[src/rtl/seg7_pkg.sv]
// Shared definitions for the seven-segment display path: blanking constants,
// scan FSM states, the display buffer record and the hex-to-segment decode.
package seg7_pkg;

  localparam logic [6:0] SEG_OFF = 7'h7F;
  localparam logic [3:0] AN_OFF  = 4'hF;

  typedef enum logic {
    BLANK = 1'b0,
    DRIVE = 1'b1
  } scan_state_e;

  typedef struct packed {
    logic [15:0] data;
    logic [3:0]  dp;
    logic [3:0]  blank;
  } disp_buf_t;

  // Cleared buffer: zero data, no decimal points, every digit dark.
  localparam disp_buf_t BUF_RESET = '{data: 16'h0000, dp: 4'h0, blank: 4'hF};

  // Active-low {g,f,e,d,c,b,a} pattern for one hex nibble.
  function automatic logic [6:0] hex_to_seg(input logic [3:0] nibble);
    logic [6:0] pattern;
    case (nibble)
      4'h0: pattern = 7'h40;
      4'h1: pattern = 7'h79;
      4'h2: pattern = 7'h24;
      4'h3: pattern = 7'h30;
      4'h4: pattern = 7'h19;
      4'h5: pattern = 7'h12;
      4'h6: pattern = 7'h02;
      4'h7: pattern = 7'h78;
      4'h8: pattern = 7'h00;
      4'h9: pattern = 7'h10;
      4'hA: pattern = 7'h08;
      4'hB: pattern = 7'h03;
      4'hC: pattern = 7'h46;
      4'hD: pattern = 7'h21;
      4'hE: pattern = 7'h06;
      default: pattern = 7'h0E;
    endcase
    return pattern;
  endfunction

endpackage

[src/rtl/seg7_hex_decode.sv]
// Combinational nibble to active-low segment decoder, shared with the adder top.
module seg7_hex_decode
  import seg7_pkg::*;
(
  input  logic [3:0] nibble_i,
  output logic [6:0] seg_o
);

  assign seg_o = hex_to_seg(nibble_i);

endmodule

[src/rtl/seg7_scan_driver.sv]
// Multiplexed 4-digit common-anode display driver with per-slot blanking guard
// and a double-buffered digit store that only swaps at frame boundaries.
module seg7_scan_driver
  import seg7_pkg::*;
#(
  parameter int REFRESH_DIV  = 100000,
  parameter int GUARD_CYCLES = 16
) (
  input  logic        clk,
  input  logic        rst_n,
  input  logic        load,
  input  logic [15:0] digit_data,
  input  logic [3:0]  dp_in,
  input  logic [3:0]  blank_in,
  output logic [6:0]  seg,
  output logic        dp,
  output logic [3:0]  an,
  output logic        pending,
  output logic        frame_done
);

  localparam int CW = $clog2(REFRESH_DIV);
  localparam logic [CW-1:0] CNT_MAX   = CW'(REFRESH_DIV - 1);
  localparam logic [CW-1:0] CNT_GUARD = CW'(GUARD_CYCLES);

  logic [CW-1:0] cnt_q, cnt_d;
  logic [1:0]    idx_q, idx_d;
  scan_state_e   state_q, state_d;
  disp_buf_t     active_q, active_d;
  disp_buf_t     pend_q, pend_d;
  logic          pending_q, pending_d;
  logic          wrap, boundary;

  logic [6:0]    seg_q, seg_d;
  logic          dp_q, dp_d;
  logic [3:0]    an_q, an_d;
  logic          frame_done_q, frame_done_d;

  logic [3:0]    nibble;
  logic [6:0]    dec_seg;

  // Slot counter wraps every REFRESH_DIV cycles and steps the digit index.
  always_comb begin
    wrap     = (cnt_q == CNT_MAX);
    boundary = wrap && (idx_q == 2'd3);
    cnt_d    = wrap ? '0 : cnt_q + CW'(1);
    idx_d    = wrap ? idx_q + 2'd1 : idx_q;
  end

  // Scan position and FSM state registers.
  always_ff @(posedge clk or negedge rst_n) begin
    if (!rst_n) begin
      cnt_q   <= '0;
      idx_q   <= '0;
      state_q <= BLANK;
    end else begin
      cnt_q   <= cnt_d;
      idx_q   <= idx_d;
      state_q <= state_d;
    end
  end

  // Guard period ends when the counter reaches GUARD_CYCLES; every slot wrap re-arms it.
  always_comb begin
    state_d = state_q;
    case (state_q)
      BLANK:   if (cnt_d >= CNT_GUARD) state_d = DRIVE;
      DRIVE:   if (wrap && (CNT_GUARD != '0)) state_d = BLANK;
      default: state_d = BLANK;
    endcase
  end

  // Commit pending data at the frame boundary first, then let a same-cycle load refill it.
  always_comb begin
    active_d  = active_q;
    pend_d    = pend_q;
    pending_d = pending_q;
    if (boundary && pending_q) begin
      active_d  = pend_q;
      pending_d = 1'b0;
    end
    if (load) begin
      pend_d    = '{data: digit_data, dp: dp_in, blank: blank_in};
      pending_d = 1'b1;
    end
  end

  // Active and pending buffers.
  always_ff @(posedge clk or negedge rst_n) begin
    if (!rst_n) begin
      active_q  <= BUF_RESET;
      pend_q    <= BUF_RESET;
      pending_q <= 1'b0;
    end else begin
      active_q  <= active_d;
      pend_q    <= pend_d;
      pending_q <= pending_d;
    end
  end

  assign nibble = 4'(active_d.data >> {idx_d, 2'b00});

  seg7_hex_decode u_decode (
    .nibble_i (nibble),
    .seg_o    (dec_seg)
  );

  // Outputs are computed from next-state so the registered pins line up with the counter.
  always_comb begin
    an_d         = AN_OFF;
    seg_d        = SEG_OFF;
    dp_d         = 1'b1;
    frame_done_d = (cnt_d == CNT_MAX) && (idx_d == 2'd3);
    if (state_d == DRIVE) begin
      an_d = ~(4'b0001 << idx_d);
      if (!active_d.blank[idx_d]) begin
        seg_d = dec_seg;
        dp_d  = ~active_d.dp[idx_d];
      end
    end
  end

  // Registered display pins.
  always_ff @(posedge clk or negedge rst_n) begin
    if (!rst_n) begin
      seg_q        <= SEG_OFF;
      dp_q         <= 1'b1;
      an_q         <= AN_OFF;
      frame_done_q <= 1'b0;
    end else begin
      seg_q        <= seg_d;
      dp_q         <= dp_d;
      an_q         <= an_d;
      frame_done_q <= frame_done_d;
    end
  end

  assign seg        = seg_q;
  assign dp         = dp_q;
  assign an         = an_q;
  assign pending    = pending_q;
  assign frame_done = frame_done_q;

endmodule

[config.mk]
export PLATFORM = ihp-sg13g2
export DESIGN_NAME = seg7_scan_driver
export DESIGN_NICKNAME = d
export VERILOG_FILES = /design/src/rtl/seg7_pkg.sv /design/src/rtl/seg7_hex_decode.sv /design/src/rtl/seg7_scan_driver.sv
export SDC_FILE = /design/constraint.sdc
export NUM_CORES = 1
export LEC_CHECK = 0
export BUFFER_PORTS_ARGS = -buffer_cell sg13g2_buf_2
export CORE_ASPECT_RATIO = 1.75
export CORE_MARGIN = 25
export CORE_UTILIZATION = 53
export DETAILED_ROUTE_END_ITERATION = 8
export PLACE_DENSITY = 0.75
export SYNTH_ARGS = -nofsm -noshare
export SYNTH_HDL_FRONTEND = slang
export SYNTH_SLANG_ARGS = --single-unit
[constraint.sdc]
create_clock -name clk -period 1.9 [get_ports clk]
set_clock_uncertainty 0.2 [all_clocks]
set_input_delay 0.19 -clock clk [delete_from_list [all_inputs] [get_ports clk]]
set_output_delay 0.19 -clock clk [all_outputs]
set_load 0.05 [all_outputs]
==> qor.yml, run 1 <==
n_tap_cell: 0
grt_pass1_vias: 3084
dpl.cell_count: 440
hold_end: "pend_q[0]"
syn_area_um2: 7150
ff2ff_path_depth: 11
p_leak_nw: 314
synth.area.top_cells: "dfrbpq_1 (56%), mux2_1 (16%), xnor2_1 (2.6%)"
setup_viol: 7
cts_tree: "built"
layout_setup_ws_ps: -107
die_h_um: 204
cts_sinks: 82
outcome: "finished with violations"
r2r-start: "cnt_q[12]"
drt-initial-drc-count: 227
placed_area_um2: 8030
die_w_um: 138
rows: 40
cp_data_required_time_ps: 1840
path_class: "reg2reg"
rsz0062_at_grt: "yes"
synth_compound_area_frac: 0.0484
muxShareOfSynthArea: 0.186
clock_latency_ps: 290
fin_nets: 526
num_io_pins: 41
reg2reg_setup_slack_ps: -110
violations: "fanout limit, setup timing"
wirelength_mm: 12.3
synth_cell_type_count: 30
area_delta_synth_final_pct: 32.5
fin_area_um2: 9470
relSlewSlack: 0.912
crit_arrival_ps: 1950
place_ws_ps: -161
peakVddDrop_mv: 4.68
worst_hold_path_type: "in2reg"
finalCritPeriodShare: 1.06
whs_ps: 92.9
tightest_slew_ps: 220
via_per_inst: 5.84
final-hold-violation-count: 0
synth_top_area_share: 0.562
power_density_nw_per_um2: 458
grt_pass1_wl_mm: 19.7
drive_gt1_frac: 0.196
diodes: 0
gr-total-overflow: 0
end_kind: "register"
seq_area_frac_synth: 0.562
place.gp.congestion: 0.514
first_pass_iters: 4
wirelength_metal2_mm: 7.38
final-max-slew-violation-count: 0
cts_inserted_buffers: 17
die_area_um2: 28100
cts_buffer_depth: 2
grt_max_degree: 17
portBuffers: 40
post_drt_wl_per_cell_um: 24.0
coreArea_um2: 13200
synth_area_per_cell_um2: 21.4
synth_xor_area_frac: 0.0406
synth_largest_area_cell: "dfrbpq_1"
drv_fanout: 1
cts.reportedPaths.clkPinSlew_ps: 30
final_cells: 511
wl_metal3_mm: 4.35
synth_comb_area_leader: "multiplexers"
htreeDepth: 4
tns_ps: -376
ys_ff_latch: 82
ant_nets: 0
cap_violations: 0
synth_fp_nets: 361
synth_cells: 334
root_buffer: "buf_8"
whs_path_depth: 3
start_kind: "register"
grtUsageTotal: 0.0617
hp-start: "load"
fmax_mhz: 498
synthSimpleGateAreaFrac: 0.128
antenna_found_initial: 0
via_count: 2984
wl_metal4_um: 559
reg2reg_to: "seg[1]"
yosysWarnings: 1
path_max_fanout: 8
initial_core_util: 0.541
drcViolationCount: 0
fin_crit_ps: 2010
hpwl_mm: 9.22
==> critical path, stage by stage (launching register included) <==
cell and delay, ps:
dfrbpq_1 190, nor3_2 110, nand4_1 190, nor4_2 150, buf_2 130, buf_8 90
mux2_1 160, mux4_1 260, buf_2 110, nand2_2 40, o21ai_1 60, a221oi_1 170
==> worst max path at each step <==
stage | start | end | slack, ps
final | cnt_q[12] | seg[1] | -110
after CTS | cnt_q[9] | seg[1] | -80
after floorplan | cnt_q[7] | seg[0] | -60
after global routing | cnt_q[10] | seg[1] | -250
after global placement | cnt_q[1] | seg[1] | -80
after detailed placement | cnt_q[8] | seg[1] | -160
==> state kept, by name (all words and copies together), names as in the netlist <==
name and cells:
an 4, dp 1, idx_q 2, frame_done 1, cnt_q 17, pend_q 24, seg 7, pending 1
state_q 1, active_q 24
==> per-stage QoR <==
step	total power, W	util
after floorplan	0.00243	-
after global placement	0.00249	0.608
after detailed placement	0.00249	0.608
after CTS	0.00436	0.710
after global routing	0.00445	0.717
final	0.00434	0.717
==> cell usage in the layout, fill, tap and decap left out, drive strengths merged <==
master / instances
a21o: 7
a21oi: 10
a221oi: 5
a22oi: 1
and2: 9
and3: 3
and4: 5
buf: 151
dfrbpq: 82
dlygate4sd3: 29
inv: 31
mux2: 65
mux4: 4
nand2: 13
nand2b: 5
nand3: 5
nand3b: 2
nand4: 10
nor2: 24
nor2b: 4
nor3: 11
nor4: 5
o21ai: 8
or2: 2
xnor2: 13
xor2: 7
==> final cells by class <==
cell class | instances | area (um2)
Timing Repair Buffer | 163 | 1600
Clock buffer | 17 | 749
Sequential cell | 82 | 4020
Clock inverter | 14 | 76.2
Inverter | 17 | 92.5
Fill cell | 552 | 3730
Multi-Input combinational cell | 218 | 2940
==> synthesized netlist by cell type (all sizes together) <==
library cell,n
and3,3
and2,9
and4,5
or2,2
nor2b,4
buf,17
a22oi,1
mux4,4
dfrbpq,82
mux2,65
nand2,13
o21ai,8
a21o,7
a221oi,5
nand4,10
xor2,7
nor4,5
nand3,5
a21oi,10
nand2b,5
nand3b,2
nor2,24
inv,17
nor3,11
xnor2,13
==> report_power, final <==
part	switching [W]	total [W]	internal [W]
logic	0.0000473	0.000133	0.0000860
registers	0.0000187	0.00238	0.00236
clock network	0.000551	0.00183	0.00128
total	0.000617	0.00434	0.00373
==> layer usage <==
metal / GRT usage / vias to the layer above / share of wire
Metal1: - / 1601 / -
Metal2: 0.177 / 1311 / 0.60
Metal3: 0.0781 / 72 / 0.35
Metal4: 0.00337 / 0 / 0.046
Metal5: 0 / - / 0
==> cell families after synthesis <==
family	count (synthesis)
AND/OR/NAND/NOR	98
multiplexers	69
XOR/XNOR	20
buffers and inverters	34
AO/OA/AOI/OAI	31
flip-flops	82
==> what timing repair did <==
| action | CTS | global route |
|---|---|---|
| pin swaps | 8 | 12 |
| endpoints found under the setup margin | 8 | 35 |
| gates resized for setup | 5 | 15 |
| setup buffers | 6 | 8 |
| endpoints found under the hold margin | 29 | 0 |
| hold buffers | 29 | 0 |
| cloned | 0 | 0 |
No activity file was read; power rests on OpenSTA's default activity.
==> inputs of run 2 (changes only) <==
Settings changed: ABC_AREA set to 1.
==> qor.yml, run 2 <==
final-max-slew-violation-count: 0
synthFlopType: "dfrbpq_1"
cts_inserted_buffers: 17
multiInputGateArea_um2: 2820
root_buffer: "buf_8"
rsz0062_at_grt: "yes"
cap_violations: 0
ant_nets: 0
final-hold-violation-count: 0
seq_area_frac_synth: 0.563
cp_slowest_cell: "dfrbpq_2"
critPathBufInv: 5
start_kind: "register"
fmax_mhz: 457
fin_area_um2: 10400
grt_pass1_vias: 3854
hpwl_mm: 11.1
setup_viol: 14
grt_pass1_wl_mm: 25.7
path_max_fanout: 4
die_area_um2: 28000
crit_arrival_ps: 2150
synth.area.top_cells: "dfrbpq_1 (56%), nand2_1 (9.0%), inv_1 (5.3%)"
seqPwrFrac: 0.543
path_class: "reg2reg"
antenna_found_initial: 0
drv_fanout: 1
cts_tree: "built"
peakVddDrop_mv: 9.77
reg_top3: "active_q (24), pend_q (24), cnt_q (17)"
via_per_inst: 5.81
final_cells: 720
pwr-share-comb: 0.032
cts.reportedPaths.clkPinSlew_ps: 30
synth_fp_nets: 479
outcome: "finished with violations"
finalCritPeriodShare: 1.15
tns_ps: -3460
grtUsageTotal: 0.0810
wirelength_mm: 16.8
coreArea_um2: 13100
placed_area_um2: 8450
p_switching_w: 0.000653
via_count: 4183
fin_crit_ps: 2190
path_cells: "inv_2 -> nor2_2 -> buf_1 -> nand3_1 -> nor3_2 -> nand3_1 -> buf_8 -> buf_8 -> o21ai_1 -> nor2_1 -> nor4_2 -> buf_1 -> nand4_1 -> nor2b_1"
area_delta_synth_final_pct: 46.0
synth_cells: 452
first_pass_iters: 5
rows: 40
die_h_um: 203
num_io_pins: 41
layout_setup_ws_ps: -288
fin_util: 0.792
cts_sinks: 82
drive_gt1_frac: 0.196
cp_slowest_stage_delay_ps: 190
diodes: 0
fin_nets: 735
syn_area_um2: 7130
initial_core_util: 0.543
dpl.cell_count: 611
regArea_um2: 4020
worst_hold_path_type: "in2reg"
final_cell_mix: "buf_1 (159), inv_1 (83), dfrbpq_1 (79)"
ys_ff_latch: 82
synth_area_per_cell_um2: 15.8
end_kind: "register"
tightest_slew_ps: 238
violations: "fanout limit, setup timing"
portBuffers: 40
p_int_w: 0.00371
n_tap_cell: 0
synth_cell_type_count: 27
power_w: 0.00437
clock_latency_ps: 300
final_common_cell: "buf_1"
cts_buffer_depth: 2
switching_share: 0.149
drt-initial-drc-count: 320
p_clk_frac: 0.425
synth_largest_area_cell: "dfrbpq_1"
htreeDepth: 4
relSlewSlack: 0.905
die_w_um: 138
yosysWarnings: 1
power_density_nw_per_um2: 420
post_drt_wl_per_cell_um: 23.4
drcViolationCount: 0
yosys.cell_count.top_type: "nand2_1"
grt_max_degree: 17
crit_family: "simple AND/OR/NAND/NOR gates"
p_leak_nw: 260
synth_top_area_share: 0.563
num-fill-cells: 511
cp_data_required_time_ps: 1870
gr-total-overflow: 0
synth_common_cells: "nand2_1 (88), dfrbpq_1 (82), inv_1 (69)"
place.gp.congestion: 0.503
[run 2: cell count changes after synthesis, sizes merged, moves of 10 or more]
cell,delta
o21ai,+15
nand2,+81
inv,+54
nand3,+28
nand2b,+10
nor2,+17
mux2,-56
[run 2: kinds of logic (layout without fill, tap and decap cells)]
group           Yosys count  count (layout)  synth area share
simple gates            234             234             0.283
xor+xnor                  7               7            0.0142
compound gates           37              37            0.0481
buf+inv                  83             351            0.0687
flops                    82              82             0.563
mux                       9               9            0.0229
[run 2: timing repair]
item	in CTS	in global routing
gates resized for setup	35	18
hold buffers	30	0
setup endpoints to repair	13	15
endpoints found under the hold margin	26	0
setup buffers	38	17
pin swaps	20	25
[run 2: metrics by stage]
stage / setup WS [ps] / hold WS, ps
after floorplan: 71.7 / 62.1
after global placement: -186 / 74.8
after detailed placement: -243 / 80.8
after CTS: -166 / 48.1
after global routing: -460 / 67.3
final: -288 / 71.3
[run 2: final timing paths]
path	slack, ps	cells after the start	from	end
hold reg to reg	90	2	pend_q[9]	active_q[9]
min in group asynchronous	270	2	rst_n	seg[3]
hold / removal	70	4	load	pend_q[9]
setup / recovery	-290	14	cnt_q[7]	seg[3]
max in group asynchronous	670	4	rst_n	state_q
setup reg to reg	-290	14	cnt_q[7]	seg[3]
[run 2: per-layer routing]
layer / global-route usage / vias to the layer above / wire length [um] / share of wire
Metal1: - / 2031 / - / -
Metal2: 0.242 / 1906 / 9660 / 0.57
Metal3: 0.0942 / 246 / 5420 / 0.32
Metal4: 0.00562 / 0 / 1740 / 0.10
Metal5: 0 / - / 0 / 0
[run 2: cell type report]
| cell class | count | share of cell area |
|---|---|---|
| timing repair buffer | 249 | 0.226 |
| sequential | 82 | 0.386 |
| inverter | 71 | 0.0375 |
| multi-input combinational | 287 | 0.271 |
| clock buffer | 17 | 0.0720 |
| clock inverter | 14 | 0.00732 |
[run 2: tightest hold or removal path, cell delays in order]
cell and delay [ps]:
buf_2 100, buf_1 140, nand2_1 60, o21ai_1 40
[run 2: power by group through the flow]
stage | Combinational [W] | Clock [W] | Sequential (W)
after detailed placement | 0.0000921 | 0 | 0.00239
final | 0.000138 | 0.00186 | 0.00237
after global placement | 0.0000881 | 0 | 0.00239
after global routing | 0.000152 | 0.00195 | 0.00237
after CTS | 0.000134 | 0.00187 | 0.00237
after floorplan | 0.0000362 | 0 | 0.00239
==> inputs of run 3 (changes only) <==
Settings changed: CORE_ASPECT_RATIO 1.75 to 1.1, CTS_CLUSTER_DIAMETER set to 30, PLACE_DENSITY 0.75 to 0.78.
==> qor.yml, run 3 (synthesis results as in run 2) <==
portBuffers: 40
via_count: 4070
peakVddDrop_mv: 5.79
grt_pass1_vias: 3872
path_cells: "nand2_2 -> buf_1 -> nor2_2 -> nand2_2 -> buf_1 -> nor2_2 -> nand3_1 -> nor3_2 -> nand4_1 -> nand2_1 -> nand3_1 -> nor2_2 -> nand3_1 -> nand3_1 -> buf_1 -> buf_1 -> a21oi_1"
outcome: "finished with violations"
crit_path_start: "cnt_q[2]"
root_buffer: "buf_4"
start_kind: "register"
grt_max_degree: 17
finalCritPeriodShare: 1.12
p_leak_nw: 266
post_drt_wl_per_cell_um: 22.4
ant_nets: 0
layout_setup_ws_ps: -232
cts_sinks: 82
placed_area_um2: 8300
cp_data_required_time_ps: 1910
cts_inserted_buffers: 17
area_delta_synth_final_pct: 39.5
tns_ps: -2680
path_class: "reg2reg"
grtUsageTotal: 0.0797
worst_hold_path_type: "reg2reg"
rsz0062_at_grt: "yes"
cp_slowest_cell: "nand4_1"
reg_top3: "active_q (24), pend_q (24), cnt_q (17)"
whs_ps: 91.4
fin_util: 0.773
initial_core_util: 0.554
power_w: 0.00364
reg2reg_setup_slack_ps: -230
htreeDepth: 4
cts.reportedPaths.clkPinSlew_ps: 40
place.gp.congestion: 0.483
end_kind: "register"
final-max-slew-violation-count: 0
drive_gt1_frac: 0.200
fin_crit_ps: 2130
reg2reg_to: "dp"
fin_nets: 726
diodes: 0
first_pass_iters: 4
drcViolationCount: 0
relSlewSlack: 0.906
via_per_inst: 5.72
violations: "fanout limit, setup timing"
n_tap_cell: 0
grt_pass1_wl_mm: 25.1
wirelength_mm: 15.9
die_w_um: 161
final_common_cell: "buf_1"
fin_area_um2: 9950
cts_tree: "built"
drv_fanout: 1
die_h_um: 172
final_cell_mix: "buf_1 (146), inv_1 (81), dfrbpq_1 (80)"
path_max_fanout: 4
die_area_um2: 27600
gr-total-overflow: 0
num_io_pins: 41
cp-endpoint: "dp"
cap_violations: 0
crit_arrival_ps: 2140
clock_latency_ps: 330
ff2ff_path_depth: 17
hp-start: "active_q[23]"
hpwl_mm: 10.1
fmax_mhz: 469
power_density_nw_per_um2: 365
setup_viol: 14
r2r-start: "cnt_q[2]"
cp_slowest_stage_delay_ps: 210
coreArea_um2: 12900
antenna_found_initial: 0
tightest_slew_ps: 235
rows: 31
cts_buffer_depth: 2
drt-initial-drc-count: 299
final-hold-violation-count: 0
run 3: cell count changes in the layout (fill, tap and decap cells not counted), moves of 5 or more:
cell,delta
nor2_2,-5
buf_16,-18
dlygate4sd3_1,+7
buf_8,+14
buf_1,-13
nor2_1,+5
nand2_1,-9
nand2_2,+9
run 3: worst max-delay path, delay by kind of cell (launching register included):
family | cells | cell delay, ps
DFF | 1 | 190
buffers and inverters | 4 | 320
AOI/OAI and AO/OA | 1 | 30
and+or+nand+nor | 12 | 1280
run 3: area by class of cell:
| class | instances | area (um2) |
|---|---|---|
| fillers | 499 | 2930 |
| clock inverters | 14 | 76.2 |
| multi-input cells | 287 | 2820 |
| repair buffers | 240 | 2240 |
| clock buffers | 17 | 392 |
| flip-flops and latches | 82 | 4020 |
| inverters | 71 | 397 |
run 3: power breakdown:
group / internal, W / total [W] / switching, W
Sequential: 0.00236 / 0.00237 / 0.0000124
Clock: 0.000656 / 0.00112 / 0.000460
Combinational: 0.0000831 / 0.000152 / 0.0000683
run 3: how the worst min path moves through the flow:
stage                         to  slack (ps)  cells after the start
floorplan              pend_q[0]          60                      1
global placement     active_q[9]          80                      2
detailed placement    pend_q[14]          90                      2
CTS                   pend_q[14]         100                      2
global route        active_q[23]         110                      2
finish              active_q[23]          90                      2
run 3: per-stage QoR:
stage          setup slack, ps  cells
2_1_floorplan             71.7    452
3_3_place_gp              -127    600
3_5_place_dp              -221    600
4_1_cts                   -154    695
5_1_grt                   -385    711
6_report                  -232    711
run 3: repair_timing:
| item | CTS | global route |
|---|---|---|
| setup endpoints to repair | 14 | 17 |
| hold endpoints to repair | 30 | 0 |
| hold buffers | 37 | 0 |
| setup buffers | 29 | 17 |
| gates resized for setup | 29 | 31 |
| pin swaps | 17 | 26 |
run 3: per-layer routing:
metal   GRT usage  routed length, um  share of wire  vias up
Metal1          -                  -              -     2019
Metal2      0.225               8720           0.55     1827
Metal3      0.107               5900           0.37      224
Metal4    0.00334               1310          0.082        0
Metal5          0                  0              0        -
